[src/rtl/mac_unit_vert_seq.sv]
// mac_unit_vert_seq: self-sequencing 16-lane vertical bit-serial MAC with group complement and valid/ready handshakes
module mac_unit_vert_seq #(
  parameter int DATA_WIDTH = 8,
  parameter int VEC_LENGTH = 16,
  parameter int GROUP_SIZE = 8,
  parameter int WEIGHT_BITS = 8,
  parameter int ACC_WIDTH = 32,
  localparam int NUM_GROUPS = VEC_LENGTH / GROUP_SIZE,
  localparam int COL_W = $clog2(WEIGHT_BITS)
) (
  input  logic clk,
  input  logic reset,
  input  logic act_valid,
  output logic act_ready,
  input  logic [VEC_LENGTH-1:0][DATA_WIDTH-1:0] act,
  input  logic act_last,
  input  logic col_valid,
  output logic col_ready,
  input  logic [VEC_LENGTH-1:0] col_mask,
  input  logic [NUM_GROUPS-1:0] col_inv,
  input  logic [COL_W-1:0] col_idx,
  input  logic col_end,
  output logic out_valid,
  input  logic out_ready,
  output logic [ACC_WIDTH-1:0] result
);
  localparam int GS_W = DATA_WIDTH + $clog2(GROUP_SIZE) + 1;
  localparam int CS_W = DATA_WIDTH + $clog2(VEC_LENGTH) + 1;
  typedef enum logic [1:0] {LOAD, COL, DRAIN, OUT} state_t;
  state_t state;
  logic last_q, stg_v;
  logic [VEC_LENGTH-1:0][DATA_WIDTH-1:0] act_q;
  logic signed [GS_W-1:0] gsum_d [NUM_GROUPS];
  logic signed [GS_W-1:0] gsum_q [NUM_GROUPS];
  logic signed [GS_W-1:0] msum;
  logic signed [CS_W-1:0] colsum;
  logic signed [ACC_WIDTH-1:0] colval, stg, acc, acc_nxt;
  // full group sums of the incoming vector, needed later for complemented columns
  always_comb begin
    for (int g = 0; g < NUM_GROUPS; g++) begin
      gsum_d[g] = '0;
      for (int l = 0; l < GROUP_SIZE; l++)
        gsum_d[g] = gsum_d[g] + GS_W'($signed(act[g*GROUP_SIZE+l]));
    end
  end
  // column sum from registered operands only, MSB column negated, then weighted by its bit position
  always_comb begin
    colsum = '0;
    msum = '0;
    for (int g = 0; g < NUM_GROUPS; g++) begin
      msum = '0;
      for (int l = 0; l < GROUP_SIZE; l++)
        if (col_mask[g*GROUP_SIZE+l]) msum = msum + GS_W'($signed(act_q[g*GROUP_SIZE+l]));
      colsum = colsum + CS_W'(col_inv[g] ? gsum_q[g] - msum : msum);
    end
    colval = ACC_WIDTH'(col_idx == COL_W'(WEIGHT_BITS - 1) ? -colsum : colsum) << col_idx;
    acc_nxt = acc + (stg_v ? stg : '0);
  end
  // activation vector and its group sums, held for the whole column phase
  always_ff @(posedge clk)
    if (act_valid && act_ready) begin
      act_q <= act;
      gsum_q <= gsum_d;
    end
  // control FSM, pipeline stage, accumulator and registered handshake outputs
  always_ff @(posedge clk) begin
    if (!reset) begin
      state <= LOAD;
      act_ready <= 1'b0;
      col_ready <= 1'b0;
      out_valid <= 1'b0;
      result <= '0;
      acc <= '0;
      stg <= '0;
      stg_v <= 1'b0;
      last_q <= 1'b0;
    end else begin
      acc <= acc_nxt;
      stg_v <= 1'b0;
      case (state)
        LOAD: begin
          act_ready <= 1'b1;
          if (act_valid && act_ready) begin
            last_q <= act_last;
            act_ready <= 1'b0;
            col_ready <= 1'b1;
            state <= COL;
          end
        end
        COL:
          if (col_valid && col_ready) begin
            stg <= colval;
            stg_v <= 1'b1;
            if (col_end) begin
              col_ready <= 1'b0;
              act_ready <= !last_q;
              state <= last_q ? DRAIN : LOAD;
            end
          end
        DRAIN: begin
          result <= acc_nxt;
          out_valid <= 1'b1;
          state <= OUT;
        end
        default:
          if (out_ready) begin
            out_valid <= 1'b0;
            result <= '0;
            acc <= '0;
            act_ready <= 1'b1;
            state <= LOAD;
          end
      endcase
    end
  end
endmodule

[config.mk]
export PLATFORM = ihp-sg13g2
export DESIGN_NAME = mac_unit_vert_seq
export DESIGN_NICKNAME = d
export VERILOG_FILES = /design/src/rtl/mac_unit_vert_seq.sv
export SDC_FILE = /design/constraint.sdc
export NUM_CORES = 1
export LEC_CHECK = 0
export ABC_AREA = 1
export CORE_UTILIZATION = 40
export DETAILED_ROUTE_END_ITERATION = 8
export DONT_BUFFER_PORTS = 1
export GPL_TIMING_DRIVEN = 0
export PLACE_DENSITY = 0.63
export SETUP_SLACK_MARGIN = 0.15
export SLEW_MARGIN = 40
export SYNTH_ARGS = -nofsm -noshare
export SYNTH_HDL_FRONTEND = slang
export SYNTH_SLANG_ARGS = --single-unit
[constraint.sdc]
create_clock -name clk -period 14.4 [get_ports clk]
set_input_delay 2.16 -clock clk [delete_from_list [all_inputs] [get_ports clk]]
set_output_delay 2.16 -clock clk [all_outputs]
set_load 0.02 [all_outputs]
==> results of run 1 <==
-- path summary, 6_finish.rpt --
kind,cells past startpoint,end,from,slack [ns]
worst min-delay path,2,act_q[5]$_DFFE_PP_,act_q[5]$_DFFE_PP_,0.29
worst max-delay path,69,stg[17]$_SDFFE_PN0P_,col_mask[8],6.91
worst min register to register,2,act_q[5]$_DFFE_PP_,act_q[5]$_DFFE_PP_,0.29
worst max register to register,68,stg[17]$_SDFFE_PN0P_,act_q[65]$_DFFE_PP_,8.85
-- Yosys cell counts --
cell type	instances	area, um2
buf_2	40	363
nand3b_1	6	76.2
mux2_1	8	145
o21ai_1	236	2140
inv_2	24	174
buf_1	90	653
a21oi_2	23	334
a21o_1	20	254
nor4_1	1	10.9
nand2_1	1136	8240
and3_1	5	63.5
nor2b_2	4	50.8
nor2_1	170	1230
inv_1	481	2620
xnor2_1	175	2540
buf_4	35	508
nand2_2	327	3560
nand2b_1	46	417
nand3_1	631	5720
a22oi_1	6	65.1
xor2_1	121	1760
nor2b_1	58	526
a21oi_1	288	2610
tiehi	1	7.26
inv_4	6	65.3
nor3_1	7	63.5
nor2_2	5	54.4
nand4_1	3	32.7
and2_1	55	499
dfrbpq_1	242	11900
dlygate4sd1_1	1	14.5
buf_16	14	635
buf_8	36	849
dlygate4sd2_1	4	58.1
nand2b_2	5	72.6
-- state kept, by name, indices dropped and copies added, names as in the netlist --
register / count
stg: 21
acc: 32
act_q: 128
last_q: 1
state: 2
gsum_q: 22
col_ready: 1
stg_v: 1
result: 32
out_valid: 1
act_ready: 1
-- cell type report --
class / count / area share (%)
multi-input cells: 3336 / 57.9
flip-flops and latches: 242 / 22.5
plain buffers: 220 / 5.85
inverters: 511 / 5.43
clock buffers: 41 / 3.53
tie cells: 242 / 3.34
repair buffers: 103 / 1.42
clock inverters: 2 / 0.0345
-- kinds of logic after synthesis --
| group | count (synthesis) |
|---|---|
| other cells | 1 |
| mux | 8 |
| xor+xnor | 296 |
| buf+inv | 731 |
| simple gates | 2459 |
| flops | 242 |
| compound gates | 573 |
-- per-stage QoR --
step                      utilization (%)  cells
final                                44.1   4697
after CTS                            44.1   4696
after global placement               41.9   4551
after floorplan                         -   4551
after global routing                 44.1   4697
after detailed placement             42.5   4653
-- power by group --
group	internal (mW)	switching, mW
Sequential	1.10	0.0681
Combinational	1.15	1.84
Clock	0.416	0.236
-- metal layers --
layer | track usage, % | routed length, um | up-vias
Metal3 | 15.4 | 47300 | 358
Metal4 | 0.111 | 2880 | 0
Metal1 | - | - | 14300
Metal2 | 22.8 | 56400 | 11800
Metal5 | 0 | 0 | -
-- worst max-delay path: cells and delay by family --
kind / cells / cell delay [ns]
AO/OA/AOI/OAI: 5 / 0.70
buffers and inverters: 9 / 0.94
AND/OR/NAND/NOR: 55 / 3.85
==> metrics.md, run 1 <==
| Metric | Value |
|---|---|
| Status | `completed` |
| Cell area after synthesis | `around 48000 um2` |
| Register bit total from synthesis | `approximately 240` |
| Clock slew at reported path FFs | `~0.02 ns` |
| Simple-Gate Fraction of Synth Area | `between 40% and 50%` |
| Worst-margin pin slew | `around 0.4 ns` |
| Clock skew | `around 0.0082 ns` |
| FF+latch area | `11900 um2` |
| Std cell rows | `91` |
| H-tree Lvls | `3` |
| Fill count | `slightly below 8000` |
| GPL Wtd Cong | `just over 0.5` |
| Die area | `approximately 150000 um2` |
| Critical-path top delay cell | `o21ai_1` |
| Commonest non-fill, non-tap cells in the layout | `nand2_1 (1136), nand3_1 (631), inv_1 (481), nand2_2 (327), a21oi_1 (288)` |
| Pwr Density | `slightly above 90 nW/um2` |
| WP data required | `roughly 15 ns` |
| Overflow after GRT | `0` |
| Synth unique cells | `35` |
| Worst Setup Path Type | `input port to register` |
| Final #Nets | `about 4900` |
| Routed vias | `~26000` |
| Postcts setup bufs | `0` |
| GRT Util Overall | `under 10%` |
| Total power | `4.81 mW` |
| CTS buffer count | `40` |
| CP Max Fanout | `8` |
| Post-route clock period utilization | `52.0%` |
| Vias per cell | `5.64` |
| Tap cells | `0` |
| Final Hold Fails | `0` |
| Pre-CTS WS | `6.68 ns` |
| Post-synthesis sequential area ratio | `approximately 25%` |
| Mean post-synth cell area | `~11 um2` |
| Type of the worst min-delay path | `register to register` |
| Clock Sinks | `242` |
| Number of max-cap violations | `0` |
| Routed WL | `107 mm` |
| Clock Tree Buf Depth | `3` |
| Relative slew slack | `84.2%` |
| Post-synthesis cell count | `about 4300` |
| CORE AREA | `approximately 120000 um2` |
| Largest family of logic cells by synthesized area | `simple AND/OR/NAND/NOR gates` |
| LEAKAGE | `4380 nW` |
| CP peak stage delay | `roughly 0.19 ns` |
| Tmin final | `around 7.5 ns` |
| Iteration-0 DRC Markers | `1314` |
| Dpl cell area | `approximately 51000 um2` |
| Compound-Gate Fraction of Synth Area | `11.2%` |
| IR Drop Worst-Case VDD | `between 4 and 5 mV` |
| XOR/XNOR Fraction of Synth Area | `a little under 9%` |
| Final Cell Area | `52700 um2` |
| # port buffers | `0` |
| CP startpoint kind | `input port` |
| Antenna cells | `0` |
| DIE HEIGHT | `382 um` |
| DIE WIDTH | `~380 um` |
| DR DRC count | `0` |
| CTS tree | `done` |
| Post-CTS Resized | `0` |
| Max-fanout violation count | `0` |
| Routed WL per cell | `roughly 23 um` |
| Hold slack final | `around 0.29 ns` |
| First-pass GRT wire length | `approximately 170 mm` |
| Initial Util | `40.4%` |
| CP arrival | `approximately 7.6 ns` |
| Root buffer cell | `buf_16` |
| Fmax | `approximately 130 MHz` |
| Ports | `between 150 and 200` |
| Final setup fails | `0` |
| Vias in the first global route | `between 20000 and 30000` |
| Layout cell share with drive strength beyond 1 | `a little under an eighth` |
| TNS Setup | `0 ns` |
| Pin count of the biggest net entering global routing | `11` |
| Multi-input logic area | `a little over 30000 um2` |
| Post-route ant nets | `0` |
| Clk Latency, worst-skew pair | `0.28 ns` |
| Yosys warnings | `1` |
| Post-DP HPWL | `91.6 mm` |
| CP dominant cell by count | `nand2_2` |
| Post-cts hold buffer count | `0` |
| Most common cell after layout, fill and taps aside | `nand2_1` |
| Fin. max-slew vios | `0` |
| Mux contribution to synthesized area | `less than 1%` |
| Nature of the critical path endpoint | `register` |
| P&R area growth vs syn | `9.06%` |
| RSZ-0062 raised after global routing | `no` |
| First drt pass iteration count | `5` |
| Initial antenna violation count | `0` |
| Post-route setup slack | `6.91 ns` |
Note: power is estimated with default switching activity, not from simulation.
==> run 2: changes to the inputs <==
PLACE_DENSITY = 0.66   (was 0.63)
clock period = 6.5 ns   (was 14.4 ns; I/O delays follow)
==> run 2 against run 1 <==
  * Critical path depth decreased by 1
  * Global-route usage is 0.12 points lower
  * Largest power group unchanged
  * Die area did not move
  * Critical endpoint is now stg[14]$_SDFFE_PN0P_
  * Sequential cell count stayed put
  * Worst setup slack lost 6.5 ns
==> metrics.md, run 2 (same netlist as run 1, synthesis figures left out) <==
| Metric | Value |
|---|---|
| Status | `completed` |
| Highest metal used | `Metal4` |
| Post-route clock period utilization | `between 90 and 100%` |
| Tap cells | `0` |
| Dpl cell area | `just over 50000 um2` |
| Die area | `146000 um2` |
| Clock skew | `0.0130 ns` |
| Reg with most FFs | `act_q` |
| WP data required | `approximately 6.7 ns` |
| Post-cts hold buffer count | `0` |
| Clock slew at reported path FFs | `around 0.02 ns` |
| Root buffer cell | `buf_16` |
| Post-route ant nets | `0` |
| Type of the worst min-delay path | `register to register` |
| GPL Wtd Cong | `between 0.5 and 0.6` |
| Routed vias | `~27000` |
| LEAKAGE | `4320 nW` |
| IR Drop Worst-Case VDD | `9.63 mV` |
| Pwr Density | `approximately 200 nW/um2` |
| Sequential power share | `23.3%` |
| # port buffers | `0` |
| Internal | `6.13 mW` |
| Initial antenna violation count | `0` |
| Max-fanout violation count | `0` |
| Routed WL per cell | `22.4 um` |
| Metal2 wire length | `approximately 57 mm` |
| DIE HEIGHT | `about 380 um` |
| Overflow after GRT | `0` |
| P&R area growth vs syn | `12.3%` |
| Worst Setup Path Type | `input port to register` |
| Leading registers by flop count | `act_q (128), acc (32), result (32)` |
| Clk Latency, worst-skew pair | `between 0.2 and 0.3 ns` |
| CP Max Fanout | `8` |
| CP arrival | `slightly above 6 ns` |
| Relative slew slack | `between 80% and 90%` |
| Clock Tree Buf Depth | `3` |
| Vias per cell | `roughly 5.6` |
| CP peak stage delay | `between 0.15 and 0.2 ns` |
| CORE AREA | `between 100000 and 150000 um2` |
| Routed WL | `about 110 mm` |
| Nature of the critical path endpoint | `register` |
| DR DRC count | `0` |
| RSZ-0062 raised after global routing | `yes` |
| Layout cell share with drive strength beyond 1 | `14.7%` |
| Final #Nets | `4972` |
| Number of max-cap violations | `0` |
| Initial Util | `between 40% and 50%` |
| Antenna cells | `0` |
| Pin count of the biggest net entering global routing | `11` |
| Final Hold Fails | `0` |
| Final Cell Area | `54200 um2` |
| Final setup fails | `0` |
| Ports | `between 150 and 200` |
| Max reg flops | `roughly 130` |
| H-tree Lvls | `3` |
| Switch Pwr | `approximately 5.0 mW` |
| Metal3 routed WL | `approximately 47 mm` |
| Gate power share | `between 60% and 70%` |
| Fmax | `~160 MHz` |
| First drt pass iteration count | `5` |
| Finished Layout Cells | `a little under 5000` |
| Most common cell after layout, fill and taps aside | `nand2_1` |
| GRT Util Overall | `a little under a tenth` |
| Std cell rows | `just over 90` |
| Placed cells | `approximately 4700` |
| CTS tree | `done` |
| Commonest non-fill, non-tap cells in the layout | `nand2_1 (1032), nand3_1 (631), inv_1 (481), nand2_2 (431), buf_1 (303)` |
| Clock Sinks | `242` |
| DIE WIDTH | `382 um` |
| CTS buffer count | `40` |
| Post-DP HPWL | `about 90 mm` |
| Fin. max-slew vios | `0` |
| Vias in the first global route | `about 26000` |
| First-pass GRT wire length | `164 mm` |
| Critical-path top delay cell | `o21ai_1` |
| WL Metal4 | `around 3.3 mm` |
| Tmin final | `6.08 ns` |
| Sw frac | `roughly 45%` |
| Clock network power share | `13.2%` |
| Total power | `between 10 and 15 mW` |
| CP dominant cell by count | `nand2_2` |
| Iteration-0 DRC Markers | `between 1000 and 1500` |
| CP startpoint kind | `input port` |
| Worst-margin pin slew | `0.430 ns` |
==> run 2: power by group through the flow <==
stage / sequential (mW) / combinational, mW / clock, mW
2_1_floorplan: 2.55 / 5.38 / 0
3_3_place_gp: 2.59 / 6.42 / 0
3_5_place_dp: 2.60 / 6.57 / 0
4_1_cts: 2.58 / 6.59 / 1.49
5_1_grt: 2.61 / 7.89 / 1.55
6_report: 2.59 / 7.04 / 1.47
==> run 2: area by class of cell <==
class,instances,area [um2]
Fill cell,7614,65200
Inverter,511,2860
Buffer,220,3100
Multi-Input combinational cell,3336,31000
Clock buffer,42,1910
Sequential cell,242,11900
Timing Repair Buffer,223,1720
Tie cell,242,1760
==> run 2: per-stage QoR <==
step | util [%] | worst slack [ns] | setup TNS, ns | hold slack (ns)
floorplan | - | 0.848 | 0 | 0.268
global placement | 41.9 | 0.336 | 0 | 0.280
detailed placement | 42.5 | -0.0346 | -0.121 | 0.296
CTS | 44.1 | 0.288 | 0 | 0.303
global route | 45.4 | -0.0276 | -0.0317 | 0.322
finish | 45.4 | 0.421 | 0 | 0.300
==> run 2: what timing repair did <==
item,CTS,global route
resized for setup,0,148
endpoints found under the setup margin,0,15
setup buffers,0,120
==> run 2: worst paths after layout <==
kind         depth (start not counted)              endpoint  slack (ns)           startpoint
min reg2reg                          2    act_q[6]$_DFFE_PP_        0.30   act_q[6]$_DFFE_PP_
min                                  2    act_q[6]$_DFFE_PP_        0.30   act_q[6]$_DFFE_PP_
max reg2reg                         67  stg[14]$_SDFFE_PN0P_        0.98  act_q[65]$_DFFE_PP_
max                                 68  stg[14]$_SDFFE_PN0P_        0.42          col_mask[8]
==> run 2: critical path, delay by kind of cell <==
family          cells  cell delay, ns
buf+inv            13            1.20
simple gates       45            2.97
xor+xnor            2            0.25
compound gates      8            0.82
==> run 2: metal layers <==
| layer | global-route usage, % | vias to the layer above |
|---|---|---|
| Metal3 | 15.1 | 467 |
| Metal4 | 0.137 | 0 |
| Metal5 | 0 | - |
| Metal2 | 22.5 | 12100 |
| Metal1 | - | 14600 |
==> run 3: changes to the inputs <==
PLACE_DENSITY = not set   (was 0.66)
==> run 3 against run 2 <==
  * Combinational power is 0.7% higher
  * Largest power group unchanged
  * Clock-buffer cell count stayed put
  * Largest cell class unchanged
  * Sequential cell count unchanged
==> metrics.md, run 3 (same netlist as run 1, synthesis figures left out) <==
| Metric | Value |
|---|---|
| Worst path top cell family by delay | `simple AND/OR/NAND/NOR gates` |
| Internal | `roughly 6 mW` |
| # port buffers | `0` |
| Layout cell share with drive strength beyond 1 | `between 10% and 20%` |
| Final #Nets | `~5000` |
| Vias per cell | `around 5.7` |
| DIE WIDTH | `382 um` |
| Root buffer cell | `buf_16` |
| Tmin final | `a little over 6 ns` |
| Leading registers by flop count | `act_q (128), acc (32), result (32)` |
| Fmax | `around 160 MHz` |
| Routed vias | `27400` |
| Type of the worst min-delay path | `register to register` |
| Antenna cells | `0` |
| Status | `completed` |
| Clock network power share | `a little over an eighth` |
| CP Buf/Inv Count | `13` |
| RSZ-0062 raised after global routing | `yes` |
| Sequential power share | `between 20 and 25%` |
| Max-fanout violation count | `0` |
| CP peak stage delay | `between 0.2 and 0.25 ns` |
| IR Drop Worst-Case VDD | `roughly 17 mV` |
| Clock skew | `0.00616 ns` |
| WP data required | `between 6 and 7 ns` |
| Routed WL | `~110 mm` |
| Worst hold path startpoint | `act_q[113]$_DFFE_PP_` |
| Vias in the first global route | `between 20000 and 30000` |
| CP Depth | `66` |
| Post-DP HPWL | `~91 mm` |
| DIE HEIGHT | `382 um` |
| First drt pass iteration count | `5` |
| Clock slew at reported path FFs | `roughly 0.030 ns` |
| Tap cells | `0` |
| Max reg flops | `roughly 130` |
| Total power | `~11 mW` |
| Pwr Density | `206 nW/um2` |
| Pin count of the biggest net entering global routing | `9` |
| Worst-margin pin slew | `~0.40 ns` |
| Final Hold Fails | `0` |
| Iteration-0 DRC Markers | `approximately 1400` |
| CTS tree | `done` |
| CP Max Fanout | `8` |
| Critical-path top delay cell | `nand3_1` |
| GRT Util Overall | `around a tenth` |
| Initial Util | `40.4%` |
| DR DRC count | `0` |
| Reg2reg setup slack | `roughly 0.99 ns` |
| Clock Tree Buf Depth | `3` |
| GPL Wtd Cong | `0.513` |
| Post-route ant nets | `0` |
| Clk Latency, worst-skew pair | `roughly 0.27 ns` |
| Die area | `around 150000 um2` |
| Clock Sinks | `roughly 240` |
| Std cell rows | `just over 90` |
| Most common cell after layout, fill and taps aside | `nand2_1` |
| Reg with most FFs | `act_q` |
| CP endpoint | `stg[18]$_SDFFE_PN0P_` |
| Switch Pwr | `roughly 5.0 mW` |
| LEAKAGE | `~4300 nW` |
| Post-route clock period utilization | `between 90% and 100%` |
| Commonest non-fill, non-tap cells in the layout | `nand2_1 (1057), nand3_1 (631), inv_1 (479), nand2_2 (406), buf_1 (306)` |
| Fin. max-slew vios | `0` |
| Initial antenna violation count | `0` |
| R2R Path Start | `act_q[65]$_DFFE_PP_` |
| CORE AREA | `119000 um2` |
| Overflow after GRT | `0` |
| Worst Setup Path Type | `input port to register` |
| Dpl cell area | `between 50000 and 60000 um2` |
| First-pass GRT wire length | `between 150 and 200 mm` |
| Final Cell Area | `54200 um2` |
| FF-to-FF End | `stg[18]$_SDFFE_PN0P_` |
| Routed WL per cell | `between 20 and 25 um` |
| Number of max-cap violations | `0` |
| H-tree Lvls | `3` |
| CP arrival | `approximately 6.2 ns` |
| P&R area growth vs syn | `12.2%` |
| Final setup fails | `0` |
| Sw frac | `between 40% and 50%` |
| Ports | `~190` |
| CTS buffer count | `40` |
| R2R depth | `63` |
| Nature of the critical path endpoint | `register` |
| Relative slew slack | `84.1%` |
| Gate power share | `a little under two thirds` |
| Crit path launch | `col_mask[8]` |
| CP dominant cell by count | `nand2_2` |
| CP startpoint kind | `input port` |
-- run 3: tightest hold or removal path, cell delays in order (launching register included) --
cell and delay, ns:
dfrbpq_1 0.18, nand2_1 0.04, o21ai_1 0.04
-- run 3: worst min path at each step --
stage	end	slack, ns	cells after the start
after floorplan	act_q[5]$_DFFE_PP_	0.27	2
after global placement	act_q[5]$_DFFE_PP_	0.28	2
after detailed placement	act_q[5]$_DFFE_PP_	0.29	2
after CTS	act_q[104]$_DFFE_PP_	0.30	2
after global routing	act_q[59]$_DFFE_PP_	0.32	2
final	act_q[113]$_DFFE_PP_	0.30	2
-- run 3: layer usage --
| layer | vias to the layer above | GRT usage, % | wire, um |
|---|---|---|---|
| Metal3 | 538 | 15.2 | 47200 |
| Metal4 | 6 | 0.271 | 4530 |
| Metal2 | 12200 | 22.6 | 56900 |
| Metal1 | 14600 | - | - |
| Metal5 | - | 0 | 56 |
-- run 3: power by group through the flow --
stage / clock network [mW] / registers, mW / logic (mW)
floorplan: 0 / 2.55 / 5.38
global placement: 0 / 2.59 / 6.43
detailed placement: 0 / 2.60 / 6.60
CTS: 1.48 / 2.58 / 6.62
global route: 1.54 / 2.61 / 7.92
finish: 1.46 / 2.58 / 7.09
-- run 3: cell type report --
| type | instances | area (um2) |
|---|---|---|
| Sequential cell | 242 | 11900 |
| Multi-Input combinational cell | 3336 | 30900 |
| Clock buffer | 42 | 1910 |
| Timing Repair Buffer | 230 | 1760 |
| Fill cell | 7680 | 65200 |
| Buffer | 220 | 3100 |
| Inverter | 511 | 2860 |
| Tie cell | 242 | 1760 |
-- run 3: per-stage QoR --
step	TNS [ns]	cells	utilization, %	hold WS (ns)	setup slack (ns)
6_report	0	4823	45.4	0.298	0.436
2_1_floorplan	0	4551	-	0.268	0.848
3_5_place_dp	-0.140	4654	42.5	0.289	-0.0407
5_1_grt	0	4823	45.4	0.321	0.0384
4_1_cts	0	4696	44.1	0.300	0.288
3_3_place_gp	0	4551	41.9	0.285	0.301
-- run 3: what timing repair did --
item,CTS,global route
setup buffers,0,127
resized for setup,0,127
endpoints found under the setup margin,0,14
hold buffers,0,0
